**config.mk**
```make
export PLATFORM = ihp-sg13g2
export DESIGN_NAME = muldiv_sequencer
export DESIGN_NICKNAME = d
export VERILOG_FILES = /design/src/rtl/muldiv_sequencer.sv
export SDC_FILE = /design/constraint.sdc
export NUM_CORES = 1
export LEC_CHECK = 0
export BUFFER_PORTS_ARGS = -buffer_cell sg13g2_buf_4
export CAP_MARGIN = 5
export CORE_UTILIZATION = 49
export CTS_BUF_LIST = sg13g2_buf_4 sg13g2_buf_8 sg13g2_buf_16
export DETAILED_ROUTE_END_ITERATION = 8
export PLACE_DENSITY_LB_ADDON = 0.12
export RECOVER_POWER = 50
export SYNTH_ARGS = -nofsm -noshare
export SYNTH_HDL_FRONTEND = slang
export SYNTH_SLANG_ARGS = --single-unit
```
**constraint.sdc**
```tcl
create_clock -name clk -period 1.1 [get_ports clk]
set_clock_uncertainty 0.05 [all_clocks]
set_input_delay 0.11 -clock clk [delete_from_list [all_inputs] [get_ports clk]]
set_output_delay 0.11 -clock clk [all_outputs]
set_load 0.005 [all_outputs]
```
**src/rtl/muldiv_sequencer.sv**
```systemverilog
// muldiv_sequencer
//   Multi-cycle unsigned WIDTH x WIDTH multiply / divide unit that drives an
//   external shared ALU. The multiply is shift-add and uses the ALU add
//   (4'b0001). The divide is restoring and uses the ALU subtract (4'b1001).
//   The unit performs one iteration per cycle, 32 iterations per operation.
//
// Ports
//   clk, rst_n           clock (rising edge); asynchronous active-low reset
//   start, op            request (sampled in IDLE only); 0 = MUL, 1 = DIV
//   opa, opb             multiplicand/dividend, multiplier/divisor
//   busy, done           busy through the done cycle; done is a one-cycle pulse
//   hi, lo, dbz          MUL: product[63:32]/[31:0]; DIV: remainder/quotient;
//                        dbz flags a divide by zero
//   alu_a, alu_b         ALU operand outputs
//   alu_control          ALU operation select output
//   alu_result           ALU result input
//   alu_carry            ALU carry input
module muldiv_sequencer #(
    parameter int unsigned       WIDTH    = 32,
    parameter logic [WIDTH-1:0]  DBZ_QUOT = 32'hFFFFFFFF
) (
    input  logic             clk,
    input  logic             rst_n,
    input  logic             start,
    input  logic             op,
    input  logic [WIDTH-1:0] opa,
    input  logic [WIDTH-1:0] opb,
    output logic             busy,
    output logic             done,
    output logic [WIDTH-1:0] hi,
    output logic [WIDTH-1:0] lo,
    output logic             dbz,
    output logic [WIDTH-1:0] alu_a,
    output logic [WIDTH-1:0] alu_b,
    output logic [3:0]       alu_control,
    input  logic [WIDTH-1:0] alu_result,
    input  logic             alu_carry
);

    localparam int unsigned CntW = $clog2(WIDTH);

    typedef enum logic [1:0] {StIdle, StRun, StFin} state_t;

    state_t            state_q;
    logic [CntW-1:0]   cnt_q;
    logic              op_q;
    logic              busy_q;
    logic              done_q;
    logic              dbz_q;
    logic [WIDTH-1:0]  hi_q;
    logic [WIDTH-1:0]  lo_q;
    logic [WIDTH-1:0]  opd_q;    // multiplicand M or divisor D

    logic [WIDTH-1:0]  shifted;  // divide: partial remainder shifted left by one
    logic              take;     // divide: subtraction result is kept

    assign busy = busy_q;
    assign done = done_q;
    assign dbz  = dbz_q;
    assign hi   = hi_q;
    assign lo   = lo_q;

    always_comb begin
        alu_control = 4'b0000;
        alu_a       = '0;
        alu_b       = '0;
        shifted     = {hi_q[WIDTH-2:0], lo_q[WIDTH-1]};
        // hi_q[MSB] set means the shifted remainder overflowed WIDTH bits, so it
        // is certainly >= D. Carry set means the subtraction did not borrow.
        take        = hi_q[WIDTH-1] | alu_carry;
        if (state_q == StRun) begin
            if (op_q) begin
                alu_control = 4'b1001;
                alu_a       = shifted;
                alu_b       = opd_q;
            end else begin
                alu_control = 4'b0001;
                alu_a       = hi_q;
                alu_b       = lo_q[0] ? opd_q : '0;
            end
        end
    end

    always_ff @(posedge clk or negedge rst_n) begin
        if (!rst_n) begin
            state_q <= StIdle;
            cnt_q   <= '0;
            op_q    <= 1'b0;
            busy_q  <= 1'b0;
            done_q  <= 1'b0;
            dbz_q   <= 1'b0;
            hi_q    <= '0;
            lo_q    <= '0;
            opd_q   <= '0;
        end else begin
            done_q <= 1'b0;
            unique case (state_q)
                StIdle: begin
                    if (start) begin
                        busy_q <= 1'b1;
                        cnt_q  <= '0;
                        dbz_q  <= 1'b0;
                        op_q   <= op;
                        hi_q   <= '0;
                        if (op && (opb == '0)) begin
                            // Divide by zero: skip the iterations entirely.
                            hi_q    <= opa;
                            lo_q    <= DBZ_QUOT;
                            opd_q   <= opb;
                            dbz_q   <= 1'b1;
                            done_q  <= 1'b1;
                            state_q <= StFin;
                        end else begin
                            lo_q    <= op ? opa : opb;
                            opd_q   <= op ? opb : opa;
                            state_q <= StRun;
                        end
                    end
                end
                StRun: begin
                    if (op_q) begin
                        hi_q <= take ? alu_result : shifted;
                        lo_q <= {lo_q[WIDTH-2:0], take};
                    end else begin
                        // Add result and carry shift right into {hi, lo}.
                        {hi_q, lo_q} <= {alu_carry, alu_result, lo_q[WIDTH-1:1]};
                    end
                    cnt_q <= cnt_q + 1'b1;
                    if (cnt_q == CntW'(WIDTH - 1)) begin
                        done_q  <= 1'b1;
                        state_q <= StFin;
                    end
                end
                StFin: begin
                    busy_q  <= 1'b0;
                    state_q <= StIdle;
                end
                default: state_q <= StIdle;
            endcase
        end
    end

endmodule
```
**ihp-sg13g2_excerpts/config.mk**
```make
# From ihp-sg13g2/config.mk (excerpt)
# The design's config.mk overrides what is set with ?=.
export DONT_USE_CELLS += \
sg13g2_lgcp_1 \
sg13g2_sighold \
sg13g2_slgcp_1 \
sg13g2_dfrbp_2
export IO_PLACER_V ?= Metal2
export IO_PLACER_H ?= Metal3
export CORE_MARGIN ?= 17.5
export PLACE_DENSITY ?= 0.65
export MIN_ROUTING_LAYER    ?= Metal2
export MAX_ROUTING_LAYER    ?= Metal5
```
**ihp-sg13g2_excerpts/tech.lef**
```lef
# From ihp-sg13g2/lef/sg13g2_tech.lef (excerpt)
LAYER Metal2
  TYPE ROUTING ;
  DIRECTION VERTICAL ;
  PITCH 0.48 ;
  WIDTH 0.20 ;
END Metal2
LAYER Metal3
  TYPE ROUTING ;
  DIRECTION HORIZONTAL ;
  PITCH 0.42 ;
  WIDTH 0.20 ;
END Metal3
LAYER Metal4
  TYPE ROUTING ;
  DIRECTION VERTICAL ;
  PITCH 0.48 ;
  WIDTH 0.20 ;
END Metal4
LAYER Metal5
  TYPE ROUTING ;
  DIRECTION HORIZONTAL ;
  PITCH 0.42 ;
  WIDTH 0.20 ;
END Metal5
# From ihp-sg13g2/lef/sg13g2_stdcell.lef (excerpt)
SITE CoreSite
  CLASS CORE ;
  SIZE 0.48 BY 3.78 ;
END CoreSite
```
**ihp-sg13g2_excerpts/setRC.tcl**
```tcl
# From ihp-sg13g2/setRC.tcl (excerpt)
# kohm/um and pF/um, for estimates until the routed wires are extracted.
set_layer_rc -layer Metal2 -resistance 2.53519E-03 -capacitance 1.69121E-04
set_layer_rc -layer Metal3 -resistance 1.54329E-03 -capacitance 1.82832E-04
set_layer_rc -layer Metal4 -resistance 6.31424E-04 -capacitance 1.66454E-04
set_layer_rc -layer Metal5 -resistance 6.84051E-04 -capacitance 8.57431E-05
set_wire_rc -signal -resistance 2.07259E-03 -capacitance 1.73072E-04
set_wire_rc -clock -resistance 2.48603E-03 -capacitance 1.44812E-04
```
**ihp-sg13g2_excerpts/cells.lib**
```liberty
/* Excerpt of the cell library that the flow read, with its values unchanged. Cells: for some kinds
   of gate, the type with the most instances after synthesis (run 1). It also covers part of the
   worst setup path after synthesis (run 1). Delay tables are given for some arcs of that path, cut
   to the rows and columns near its slews and loads. Where several tables fit an arc's edges, the
   slowest sets its delay; tables that set no delay on this path are left out. Other cells,
   attributes and tables are omitted. */
/* ihp-sg13g2/lib/sg13g2_stdcell_typ_1p20V_25C.lib */
library (sg13g2_stdcell_typ_1p20V_25C) {
  delay_model : table_lookup;
  capacitive_load_unit (1,pf);
  leakage_power_unit : "1pW";
  time_unit : "1ns";
  voltage_unit : "1V";
  nom_temperature : 25;
  nom_voltage : 1.2;
  operating_conditions (sg13g2_stdcell_typ_1p20V_25C) {
    process : 1;
    temperature : 25;
    voltage : 1.2;
  }
  lu_table_template (TIMING_DELAY_7x7ds1) {
    variable_1 : input_net_transition;
    variable_2 : total_output_net_capacitance;
  }
  cell (sg13g2_a21oi_1) {
    area : 9.072;
    cell_leakage_power : 114.477;
    pin (Y) {
      direction : "output";
      function : "!((A1*A2)+B1)";
    }
    pin (A1) {
      direction : "input";
      capacitance : 0.00301392;
      rise_capacitance : 0.00298592;
      fall_capacitance : 0.00304192;
    }
    pin (A2) {
      direction : "input";
      capacitance : 0.00304949;
      rise_capacitance : 0.00309582;
      fall_capacitance : 0.00300316;
    }
    pin (B1) {
      direction : "input";
      capacitance : 0.00287829;
      rise_capacitance : 0.0029488;
      fall_capacitance : 0.00280779;
    }
  }
  cell (sg13g2_buf_1) {
    area : 7.2576;
    pin (X) {
      direction : "output";
      function : "A";
      timing () {
        related_pin : "A";
        timing_sense : positive_unate;
        timing_type : combinational;
        cell_rise (TIMING_DELAY_7x7ds1) {
          index_1 ("0.0186, 0.0966, 0.174");
          index_2 ("0.001, 0.0234, 0.039, 0.0648, 0.108");
          values ( \
            "0.0497009, 0.115315, 0.158891, 0.230819, 0.350969", \
            "0.0829743, 0.149228, 0.192875, 0.26469, 0.385024", \
            "0.103788, 0.170779, 0.214343, 0.286279, 0.406452" \
          );
        }
      }
    }
    pin (A) {
      direction : "input";
      capacitance : 0.00226339;
      rise_capacitance : 0.00229273;
      fall_capacitance : 0.00223405;
    }
  }
  cell (sg13g2_buf_2) {
    area : 9.072;
    pin (X) {
      direction : "output";
      function : "A";
      timing () {
        related_pin : "A";
        timing_sense : positive_unate;
        timing_type : combinational;
        cell_rise (TIMING_DELAY_7x7ds1) {
          index_1 ("0.0186, 0.0966");
          index_2 ("0.001, 0.0468, 0.078");
          values ( \
            "0.0560683, 0.126202, 0.169967", \
            "0.0935084, 0.164723, 0.20844" \
          );
        }
      }
    }
    pin (A) {
      direction : "input";
      capacitance : 0.00261926;
      rise_capacitance : 0.002663;
      fall_capacitance : 0.00257552;
    }
  }
  cell (sg13g2_dfrbpq_1) {
    area : 48.9888;
    cell_leakage_power : 510.516;
    pin (Q) {
      direction : "output";
      function : "IQ";
      timing () {
        related_pin : "CLK";
        timing_sense : non_unate;
        timing_type : rising_edge;
        cell_rise (TIMING_DELAY_7x7ds1) {
          index_1 ("0.0186, 0.0966, 0.174");
          index_2 ("0.001, 0.0234");
          values ( \
            "0.156312, 0.221556", \
            "0.193883, 0.259702", \
            "0.219552, 0.28525" \
          );
        }
      }
    }
    pin (CLK) {
      direction : "input";
      capacitance : 0.00276968;
      rise_capacitance : 0.00296935;
      fall_capacitance : 0.00253673;
    }
    pin (D) {
      direction : "input";
      capacitance : 0.00141962;
      rise_capacitance : 0.00140953;
      fall_capacitance : 0.00142972;
    }
    pin (RESET_B) {
      direction : "input";
      capacitance : 0.00508666;
      rise_capacitance : 0.00509659;
      fall_capacitance : 0.00507838;
    }
    ff (IQ,IQN) {
      clear : "RESET_B'";
      clocked_on : "CLK";
      next_state : "D";
    }
  }
  cell (sg13g2_mux2_1) {
    area : 18.144;
    cell_leakage_power : 246.339;
    pin (X) {
      direction : "output";
      function : "(!S*A0)+(S*A1)";
      timing () {
        related_pin : "S";
        timing_sense : negative_unate;
        timing_type : combinational;
        when : "(A0 * !A1)";
        cell_fall (TIMING_DELAY_7x7ds1) {
          index_1 ("0.0966, 0.174, 0.3294");
          index_2 ("0.001, 0.0234, 0.039");
          values ( \
            "0.171992, 0.237997, 0.274246", \
            "0.193266, 0.259153, 0.295551", \
            "0.223782, 0.289763, 0.326061" \
          );
        }
      }
    }
    pin (A0) {
      direction : "input";
      capacitance : 0.00278055;
      rise_capacitance : 0.00282301;
      fall_capacitance : 0.00273808;
    }
    pin (A1) {
      direction : "input";
      capacitance : 0.00288461;
      rise_capacitance : 0.0029269;
      fall_capacitance : 0.00284232;
    }
    pin (S) {
      direction : "input";
      capacitance : 0.00505031;
      rise_capacitance : 0.00509659;
      fall_capacitance : 0.00500403;
    }
  }
  cell (sg13g2_nor2_1) {
    area : 7.2576;
    pin (Y) {
      direction : "output";
      function : "!(A+B)";
      timing () {
        related_pin : "B";
        timing_sense : negative_unate;
        timing_type : combinational;
        cell_rise (TIMING_DELAY_7x7ds1) {
          index_1 ("0.0186, 0.0966");
          index_2 ("0.001, 0.0234, 0.039");
          values ( \
            "0.0354437, 0.167884, 0.257977", \
            "0.0583183, 0.203188, 0.293381" \
          );
        }
      }
    }
    pin (A) {
      direction : "input";
      capacitance : 0.00304068;
      rise_capacitance : 0.00301218;
      fall_capacitance : 0.00306918;
    }
    pin (B) {
      direction : "input";
      capacitance : 0.00291906;
      rise_capacitance : 0.00299277;
      fall_capacitance : 0.00284534;
    }
  }
}
```
The excerpt's cells in the synthesized netlist (run 1) --
Instances and area:
- mux2_1 | number 125, total area 2268.0 sq um
- dfrbpq_1 | number 107, total area 5241.8 sq um
- a21oi_1 | number 73, total area 662.3 sq um
- nor2_1 | number 73, total area 529.8 sq um
- buf_1 | number 68, total area 493.5 sq um
- buf_2 | number 11, total area 99.8 sq um
- types not in the excerpt (17) | number 382, total area 3565.7 sq um
- all cells | number 839, total area 12860.9 sq um

Cell delays on the worst setup path before layout (run 1) --
Ideal clock, no wire load.
Start of the path: path kind register to output, launch clock arrival 0.0000 ns
Arc by arc:
- dfrbpq_1 | timing arc CLK->Q, transitions rise->rise, input slew 0.0000 ns, output load 0.0023 pF, cell delay 0.1511 ns
- buf_1 | timing arc A->X, transitions rise->rise, input slew 0.0221 ns, output load 0.0098 pF, cell delay 0.0771 ns
- buf_2 | timing arc A->X, transitions rise->rise, input slew 0.0500 ns, output load 0.0349 pF, cell delay 0.1234 ns
- buf_2 | timing arc A->X, transitions rise->rise, input slew 0.0815 ns, output load 0.0461 pF, cell delay 0.1562 ns
- buf_1 | timing arc A->X, transitions rise->rise, input slew 0.1030 ns, output load 0.0510 pF, cell delay 0.2280 ns
- mux2_1 | timing arc S->X, transitions rise->fall, input slew 0.2150 ns, output load 0.0028 pF, cell delay 0.2068 ns
- nor2_1 | timing arc B->Y, transitions fall->rise, input slew 0.0352 ns, output load 0.0050 pF, cell delay 0.0644 ns
At the end point: arrival 1.0070 ns, data required time 0.9400 ns, slack -0.0670 ns

==> results of run 1 <==
[how the worst min path moves through the flow]
stage,depth (start not counted),end,slack [ps],startpoint
floorplan,0,busy$_DFFE_PN0P_,160,rst_n
global placement,2,opd_q[28]$_DFFE_PN0P_,240,opd_q[28]$_DFFE_PN0P_
detailed placement,2,opd_q[30]$_DFFE_PN0P_,240,opd_q[30]$_DFFE_PN0P_
CTS,3,hi[28]$_DFFE_PN0P_,0.1,alu_result[29]
global route,3,hi[28]$_DFFE_PN0P_,-1,alu_result[29]
finish,3,hi[26]$_DFFE_PN0P_,9,alu_result[27]
[through the flow]
| step | worst slack, ps | instances |
|---|---|---|
| 4_1_cts | -194 | 1285 |
| 3_5_place_dp | -355 | 1204 |
| 2_1_floorplan | -65.8 | 840 |
| 6_report | -240 | 1307 |
| 3_3_place_gp | -326 | 1204 |
| 5_1_grt | -303 | 1307 |
[metal layers]
layer / GRT usage / vias to the layer above
Metal2: 0.335 / 3863
Metal5: 0 / -
Metal1: - / 3992
Metal4: 0.00834 / 4
Metal3: 0.218 / 400
[where the power goes]
group          internal (mW)  switching [mW]  total, mW
Clock                   2.19            1.18       3.37
Combinational           9.64            6.06       15.7
Sequential              7.96            1.12       9.08
[state kept, by name, summed over array words and instances, names as in the netlist]
register and cells:
busy 1, done 1, hi 32, state_q 2, dbz 1, op_q 1
cnt_q 5, lo 32, opd_q 32
[layout make-up]
type                            instances  area share
Sequential cell                       107       0.246
Clock inverter                          5     0.00128
Inverter                               44      0.0124
Clock buffer                           17      0.0352
Timing Repair Buffer                  529       0.380
Multi-Input combinational cell        603       0.324
Tie cell                                2    0.000682
[critical path: stages (launching register included)]
cell      delay [ps]
dfrbpq_2         200
inv_4             30
nand2_2           70
buf_8             90
nor2_2            80
buf_8            130
buf_8             80
and2_2           110
buf_8             70
[repair_timing]
item | CTS | global route
setup endpoints to repair | 151 | 163
hold endpoints to repair | 35 | 3
setup buffers | 18 | 22
gates resized for setup | 116 | 105
hold buffers | 42 | 3
pin swaps | 16 | 40
[logic make-up (layout without fill, tap and decap cells)]
logic type	count (synthesis)	in the layout	synth area share
other	1	2	0.000564
XOR/XNOR	1	1	0.00113
multiplexers	125	125	0.176
flip-flops	107	107	0.408
AND/OR/NAND/NOR	265	265	0.173
buffers and inverters	128	595	0.0739
AO/OA/AOI/OAI	212	212	0.167
[cells in the final DEF (no fill, tap or decap), types with 30 or more instances in the layout]
cell type | Yosys | layout
nand3_1 | 35 | 35
a21oi_1 | 73 | 67
buf_8 | 5 | 80
nor2_1 | 73 | 47
o21ai_1 | 73 | 73
nand2_1 | 42 | 35
nor2b_1 | 33 | 33
dfrbpq_1 | 107 | 104
inv_1 | 44 | 46
mux2_1 | 125 | 125
a221oi_1 | 30 | 30
buf_1 | 68 | 121
buf_2 | 11 | 33
dlygate4sd3_1 | 0 | 45
buf_4 | 0 | 229
a22oi_1 | 36 | 36
nor3_1 | 32 | 31
buf_16 | 0 | 38
==> key figures, run 1 <==
Critical path
  • CP endpoint: alu_b[25]
  • Worst Path Max Fanout: 8
  • Crit end category: output pin
  • WP data required: around 940 ps
  • R2R cell count: 9
  • Critical Path AT: about 1200 ps
  • CP startpoint kind: register
  • Critical path startpoint: state_q[1]$_DFFE_PN0P_
  • Flop-to-flop setup slack: -150 ps
  • WS Path Type: register to output pin
  • R2R Path End: hi[22]$_DFFE_PN0P_
  • FF-to-FF Start: state_q[0]$_DFFE_PN0P_

Synthesis
  • Yosys warns: 1
  • Avg Synthesized Cell Area: roughly 15 um^2
  • Largest cells by area after synthesis: dfrbpq_1 (41%), mux2_1 (18%), a21oi_1 (5.1%)
  • Top cells by count, synth: mux2_1 (125), dfrbpq_1 (107), a21oi_1 (73), nor2_1 (73), o21ai_1 (73)
  • Primary FF master, synth: dfrbpq_1
  • Synth top area share: 0.408
  • Sequential share of the synthesized area: 0.408
  • Post-Syn Instances: 839
  • Most frequent cell after synthesis: mux2_1
  • Cell variety after synth: 23
  • Synthesized flop and latch total: 107
  • Synthesized cell area: between 10000 and 15000 um^2
  • Top cell type by total area after synthesis: dfrbpq_1

Floorplanning
  • # IOs: 236
  • Die area: around 39000 um^2
  • DIE WIDTH: 197 um
  • Initial core utilization: 0.502
  • TAP cells: 0
  • DIE HEIGHT: a little under 200 um
  • # rows: 42
  • CORE AREA: 25600 um^2

Timing
  • Hold WS: around 9.5 ps
  • Max transition margin: 0.895
  • Fmax: around 750 MHz
  • Setup tns final: -16870 ps
  • Pins over their fanout limit: 1
  • Worst Tran Pin Value: roughly 260 ps
  • Fin crit share: 1.22
  • Crit path time final: around 1300 ps
  • RSZ-0062 raised after global routing: yes
  • Final setup viols: about 160
  • Final Hold Viols: 0
  • Setup ws final: -240 ps
  • Pins over their slew limit: 0

Global routing
  • Initial antenna violation count: 0
  • First-pass GRT wire length: roughly 60000 um
  • Total Routing Usage GR: 0.137
  • Vias in the first global route: between 8000 and 9000
  • Grt ovf: 0
  • Largest net degree at the start of global routing: 17

Layout
  • Register area: about 5200 um^2
  • Area of the multi-input gates: about 6900 um^2
  • # fillers: 875
  • Antenna Cells: 0
  • Area delta synth->final: 65.5%
  • Nets: approximately 1400
  • Design Area, Final: 21300 um^2
  • Share of cells above drive strength 1: 0.337
  • Final Util: 0.831

Placed design
  • IO buf count: ~230
  • Routability cong.: 0.603
  • Area after DPL: 17900 um^2
  • Post-DP HPWL: between 30000 and 40000 um

Pwr
  • Worst VDD drop: 29.8 mV
  • Total power: between 20 and 30 mW
  • Pleak: between 500 and 600 nW
  • Cell Pwr Density: between 1000 and 1500 nW/um^2

Drt
  • Vias/cell: 6.32
  • ANT nets after route: 0
  • Residual DRC: 0
  • Routed length per instance: approximately 33 um
  • Metal4 WL: ~3000 um
  • Routed length on Metal3: 18500 um
  • Via count: just over 8000
  • Initial DRC Count: 600
  • Metal2 wire length: 21500 um
  • Drt total wl: roughly 43000 um
  • Top routing layer in use: Metal5
  • TritonRoute pass-1 iters: 7

Run
  • Max-cap violations: 0

Clocking
  • Clock latency on the worst-skew pair: about 310 ps
  • Clock Path Buffers: 2
  • Total clock sinks: between 100 and 150
  • CTS tree: built
  • CTS Root Cell: buf_8
  • TritonCTS buffer count: 17
  • Htree depth: 4
  • Clock-pin slew on the worst setup and hold paths: roughly 30 ps

Status
  • Failing checks: fanout limit, setup timing
  • Status: finished, violations left

Hold path
  • Hold Crit Class: primary input to register
No activity file was read; power rests on OpenSTA's default activity.
==> run 2: changes to the inputs <==
CORE_MARGIN = 20   (was unset)
MAX_ROUTING_LAYER = Metal4   (was unset)
==> run 2 against run 1 <==
Compared with the run above:
- the run still ends with fanout limit, setup timing unresolved
- clock power decreased by 1%
- largest power group unchanged
- design area fell by 1.3%
- fmax up 2.0%
- sequential power is essentially flat
- die area rose by 5.1%
- combinational power fell by 4%
- critical endpoint is now alu_a[0]
- critical path depth did not move
- largest cell class unchanged
==> key figures, run 2 (synthesis results as in run 1) <==
Status
  • Status: finished, violations left
  • Failing checks: fanout limit, setup timing

Layout
  • Final Util: 0.818 (-0.0132)
  • Nets: 1377 (-2.0%)
  • Share of cells above drive strength 1: 0.354 (+0.0175)
  • Area delta synth->final: 63.4%
  • Commonest non-fill, non-tap cells in the layout: buf_4 (235), mux2_1 (125), buf_1 (114), dfrbpq_1 (103), o21ai_1 (73)
  • Commonest non-fill, non-tap cell in the layout: buf_4
  • Antenna Cells: 0 (unchanged)

Global routing
  • First-pass GRT wire length: 58400 um (-3.1%)
  • Grt ovf: 0 (unchanged)
  • Total Routing Usage GR: 0.173 (+0.0359)
  • Initial antenna violation count: 0 (unchanged)
  • Vias in the first global route: 7998 (-2.8%)
  • Largest net degree at the start of global routing: 17 (unchanged)

Timing
  • RSZ-0062 raised after global routing: yes
  • Pins over their fanout limit: 1 (unchanged)
  • Final Hold Viols: 0 (unchanged)
  • Pins over their slew limit: 0 (unchanged)
  • Max transition margin: 0.903 (+0.00776)
  • Setup ws final: -213 ps (+26.8 ps)
  • Fmax: 762 MHz (+2.0%)
  • Worst Tran Pin Value: 244 ps (-19.4 ps)
  • Fin crit share: 1.19 (-0.0243)
  • Final setup viols: 88 (-45%)
  • Crit path time final: 1310 ps (-26.8 ps)

Critical path
  • Flop-to-flop setup slack: -40 ps (+110 ps)
  • WS Path Type: register to output pin
  • WP data required: 940 ps (about the same)
  • FF-to-FF Start: state_q[1]$_DFFE_PN0P_
  • Critical Path AT: 1150 ps (-30 ps)
  • R2R cell count: 9 (unchanged)
  • R2R Path End: lo[12]$_DFFE_PN0P_
  • Worst Path Max Fanout: 8 (unchanged)
  • CP startpoint kind: register
  • Crit end category: output pin

Floorplanning
  • # rows: 42 (unchanged)
  • DIE WIDTH: 202 um (+2.5%)
  • TAP cells: 0 (unchanged)
  • CORE AREA: 25700 um^2 (+0.30%)
  • # IOs: 236 (unchanged)
  • Die area: 40800 um^2 (+5.1%)
  • Initial core utilization: 0.501 (-0.00149)
  • DIE HEIGHT: 202 um (+2.5%)

Clocking
  • Clock latency on the worst-skew pair: 300 ps (about the same)
  • Clock Path Buffers: 2 (unchanged)
  • TritonCTS buffer count: 17 (unchanged)
  • CTS tree: built
  • Total clock sinks: 107 (unchanged)
  • Htree depth: 4 (unchanged)
  • CTS Root Cell: buf_8
  • Clock-pin slew on the worst setup and hold paths: 30 ps (about the same)

Pwr
  • Worst VDD drop: 24.1 mV (-19%)
  • Pleak: 548 nW (+2.2%)
  • Cell Pwr Density: 1300 nW/um^2 (-1.6%)
  • Total power: 27.3 mW (-2.9%)

Placed design
  • IO buf count: 233 (unchanged)
  • Routability cong.: 0.746 (+24%)
  • Post-DP HPWL: 31500 um (about the same)

Hold path
  • Hold path startpoint: alu_result[17]
  • Hold endpoint: hi[16]$_DFFE_PN0P_
  • Hold Path Stages: 3 (unchanged)
  • Hold Crit Class: primary input to register

Drt
  • Residual DRC: 0 (unchanged)
  • ANT nets after route: 0 (unchanged)
  • TritonRoute pass-1 iters: 5 (-2)
  • Drt total wl: 41200 um (-4.2%)
  • Metal2 wire length: 20900 um (-2.8%)
  • Metal4 WL: 2120 um (-28%)
  • Via count: 8064 (-2.4%)
  • Initial DRC Count: 559 (-6.8%)
  • Routed length per instance: 32.2 um (-2.1%)
  • Vias/cell: 6.30 (-0.22%)
  • Routed length on Metal3: 18100 um (-1.8%)

Run
  • Max-cap violations: 0 (unchanged)
## run 2: critical path: stages (launching register included)
cell and delay (ps):
dfrbpq_2 190, inv_2 40, nand2_2 90, buf_1 110, buf_8 90, buf_2 80
buf_4 100, a21oi_2 70, buf_4 100
## run 2: worst max-delay path by stage
stage	start	endpoint	slack (ps)
after floorplan	hi[31]$_DFFE_PN0P_	hi[20]$_DFFE_PN0P_	-70
final	state_q[1]$_DFFE_PN0P_	alu_a[0]	-210
after global placement	opb[27]	hi[14]$_DFFE_PN0P_	-350
after global routing	state_q[1]$_DFFE_PN0P_	alu_b[25]	-280
after detailed placement	opb[27]	hi[13]$_DFFE_PN0P_	-420
after CTS	state_q[1]$_DFFE_PN0P_	alu_b[26]	-210
## run 2: report_power, final
group	switching [mW]	internal, mW	total, mW
Sequential	1.09	7.96	9.05
Clock	1.13	2.19	3.32
Combinational	5.87	9.08	15.0
## run 2: area by class of cell
cell class	count	area, um^2
sequential	107	5250
timing repair buffer	501	7680
tie	2	14.5
multi-input combinational	603	7050
inverter	44	245
fill	926	4670
clock buffer	17	749
clock inverter	5	27.2
## run 2: metrics by stage
step	hold slack [ps]	cell area [um^2]	setup TNS, ps	std cells	setup WS (ps)
4_1_cts	2.03	19900	-10280	1269	-207
2_1_floorplan	157	13000	-1760	840	-65.8
6_report	7.15	21000	-11760	1279	-213
3_5_place_dp	243	17700	-23230	1198	-417
3_3_place_gp	241	17700	-20680	1198	-353
5_1_grt	8.12	21000	-19420	1279	-282
## run 2: layer usage
layer | vias to the layer above | global-route usage | part of all wire
Metal4 | 0 | 0.00420 | 0.051
Metal1 | 3942 | - | -
Metal3 | 317 | 0.200 | 0.44
Metal5 | - | - | 0
Metal2 | 3805 | 0.306 | 0.51
## run 2: what timing repair did
action,CTS,global route
resized for setup,107,121
endpoints found under the hold margin,33,0
pin swaps,13,73
setup endpoints to repair,146,152
setup buffers,14,13
hold buffers,35,0
==> run 3: changes to the inputs <==
ABC_AREA = 0   (was unset)
CELL_PAD_IN_SITES_DETAIL_PLACEMENT = 0   (was unset)
CELL_PAD_IN_SITES_GLOBAL_PLACEMENT = 1   (was unset)
CORE_UTILIZATION = 37   (was 49)
==> run 3 against run 2 <==
Compared with the run above:
- the flow still finishes with violations (fanout limit, setup timing)
- combinational power is 11% higher
- utilization shrank 18 points
- wire length grew 3.0%
- total power increased by 6.6%
- flip-flop and latch count unchanged
- global-route usage down 2.6 points
- sequential power about the same
- count of clock-buffer cells in the layout stayed put
- register-to-register slack got worse by 30 ps
- worst setup slack better by 24 ps
==> key figures, run 3 (synthesis results as in run 1) <==
Status
  • Status: finished, violations left
  • Failing checks: fanout limit, setup timing

Drt
  • Routed length per instance: 32.8 um (+1.9%)
  • Residual DRC: 0 (unchanged)
  • Via count: 7696 (-4.6%)
  • Drt total wl: 42500 um (+3.0%)
  • TritonRoute pass-1 iters: 4 (-1)
  • Vias/cell: 5.95 (-5.7%)
  • Initial DRC Count: 382 (-32%)
  • ANT nets after route: 0 (unchanged)

Clocking
  • CTS tree: built
  • Total clock sinks: 107 (unchanged)
  • CTS Root Cell: buf_8
  • TritonCTS buffer count: 17 (unchanged)
  • Htree depth: 4 (unchanged)
  • Clock latency on the worst-skew pair: 300 ps (about the same)
  • Clock-pin slew on the worst setup and hold paths: 30 ps (about the same)
  • Clock Path Buffers: 2 (unchanged)

Critical path
  • Critical Path AT: 1130 ps (-20 ps)
  • WP data required: 940 ps (about the same)
  • FF-to-FF Start: state_q[1]$_DFFE_PN0P_
  • R2R Path End: lo[9]$_DFFE_PN0P_
  • Crit end category: output pin
  • WS Path Type: register to output pin
  • R2R cell count: 9 (unchanged)
  • Flop-to-flop setup slack: -70 ps (-30 ps)
  • CP startpoint kind: register
  • Worst Path Max Fanout: 6 (-2)

Layout
  • Area of the multi-input gates: 6960 um^2 (-1.3%)
  • Commonest non-fill, non-tap cell in the layout: buf_4
  • Area delta synth->final: 68.4%
  • Register area: 5250 um^2 (about the same)
  • Final Util: 0.641 (-0.177)
  • # fillers: 1656 (+79%)
  • Share of cells above drive strength 1: 0.346 (-0.00797)
  • Antenna Cells: 0 (unchanged)
  • Commonest non-fill, non-tap cells in the layout: buf_4 (197), mux2_1 (125), dfrbpq_1 (104), buf_1 (101), buf_8 (96)
  • Nets: 1392 (+1.1%)

Hold path
  • Hold endpoint: hi[8]$_DFFE_PN0P_
  • Hold path startpoint: alu_result[9]
  • Hold Crit Class: primary input to register
  • Hold Path Stages: 3 (unchanged)

Timing
  • RSZ-0062 raised after global routing: yes
  • Final Hold Viols: 0 (unchanged)
  • Pins over their fanout limit: 1 (unchanged)
  • Setup ws final: -189 ps (+23.8 ps)
  • Pins over their slew limit: 0 (unchanged)
  • Final setup viols: 101 (+15%)
  • Fmax: 776 MHz (+1.8%)
  • Max transition margin: 0.889 (-0.0133)
  • Fin crit share: 1.17 (-0.0216)
  • Crit path time final: 1290 ps (-23.8 ps)
  • Worst Tran Pin Value: 278 ps (+33.3 ps)

Floorplanning
  • DIE WIDTH: 226 um (+12%)
  • CORE AREA: 33800 um^2 (+32%)
  • # IOs: 236 (unchanged)
  • # rows: 48 (+14%)
  • Die area: 51300 um^2 (+26%)
  • DIE HEIGHT: 226 um (+12%)
  • Initial core utilization: 0.381 (-0.120)
  • TAP cells: 0 (unchanged)

Global routing
  • First-pass GRT wire length: 60900 um (+4.3%)
  • Initial antenna violation count: 0 (unchanged)
  • Vias in the first global route: 8172 (+2.2%)
  • Total Routing Usage GR: 0.147 (-0.0258)
  • Largest net degree at the start of global routing: 17 (unchanged)
  • Grt ovf: 0 (unchanged)

Pwr
  • Worst VDD drop: 29.2 mV (+21%)
  • Total power: 29.1 mW (+6.6%)
  • Pleak: 1010 nW (+84%)
  • Cell Pwr Density: 1350 nW/um^2 (+3.4%)

Run
  • Max-cap violations: 0 (unchanged)

Placed design
  • Post-DP HPWL: 33600 um (+6.5%)
  • Place WS: -485 ps (-68.6 ps)
  • Routability cong.: 0.726 (-2.7%)
  • IO buf count: 233 (unchanged)
==> run 3: cell count changes in the layout (fill, tap and decap cells not counted), moves of 6 or more <==
cell,change
buf_4,-38
buf_8,+38
dlygate4sd3_1,+20
buf_1,-13
nor3_1,+9
nor3_2,-9
nand2_1,+7
nand2_2,-7
buf_2,+6
==> run 3: layout make-up <==
cell class / instances / share of cell area
clock inverter: 5 / 0.00126
sequential: 107 / 0.242
timing repair buffer: 516 / 0.388
tie: 2 / 0.000670
multi-input combinational: 603 / 0.321
clock buffer: 17 / 0.0346
inverter: 44 / 0.0120
==> run 3: worst max-delay path, stage by stage, from the launching register on <==
cell and delay (ps):
dfrbpq_2 180, inv_2 40, nand2_2 90, buf_2 110, buf_8 90, buf_16 80
buf_16 70, nor2_2 70, buf_8 90
==> run 3: metal layers <==
layer,wire length [um],track usage,up-vias,share of wire
Metal4,718,0.000942,0,0.017
Metal2,22300,0.256,3635,0.52
Metal3,19500,0.177,107,0.46
Metal1,-,-,3954,-
Metal5,0,-,-,0
==> run 3: how the worst max path moves through the flow <==
stage	endpoint	slack (ps)	start	depth (start not counted)
6_report	alu_a[19]	-190	state_q[1]$_DFFE_PN0P_	8
5_1_grt	alu_a[23]	-260	state_q[1]$_DFFE_PN0P_	8
4_1_cts	alu_b[10]	-220	state_q[1]$_DFFE_PN0P_	7
2_1_floorplan	hi[20]$_DFFE_PN0P_	-70	hi[31]$_DFFE_PN0P_	6
3_3_place_gp	hi[2]$_DFFE_PN0P_	-490	opb[30]	9
3_5_place_dp	hi[25]$_DFFE_PN0P_	-490	opb[30]	9
==> run 3: report_power, final <==
group | switching [mW] | internal (mW)
logic | 6.07 | 10.6
clock network | 1.18 | 2.19
registers | 1.08 | 7.96
total | 8.34 | 20.8
==> run 3: through the flow <==
stage	instance area (um^2)	instances	setup TNS [ps]	hold WS, ps
2_1_floorplan	13000	840	-1760	157
3_3_place_gp	18000	1185	-31800	240
3_5_place_dp	18000	1185	-29460	241
4_1_cts	21000	1284	-11120	0.201
5_1_grt	21700	1294	-18890	1.03
6_report	21700	1294	-11330	17.9
==> run 3: timing repair <==
action,4_1_cts,5_1_grt
endpoints found under the setup margin,151,155
resized for setup,144,77
hold endpoints to repair,40,1
pin swaps,40,53
setup buffers,26,14
hold buffers,54,1
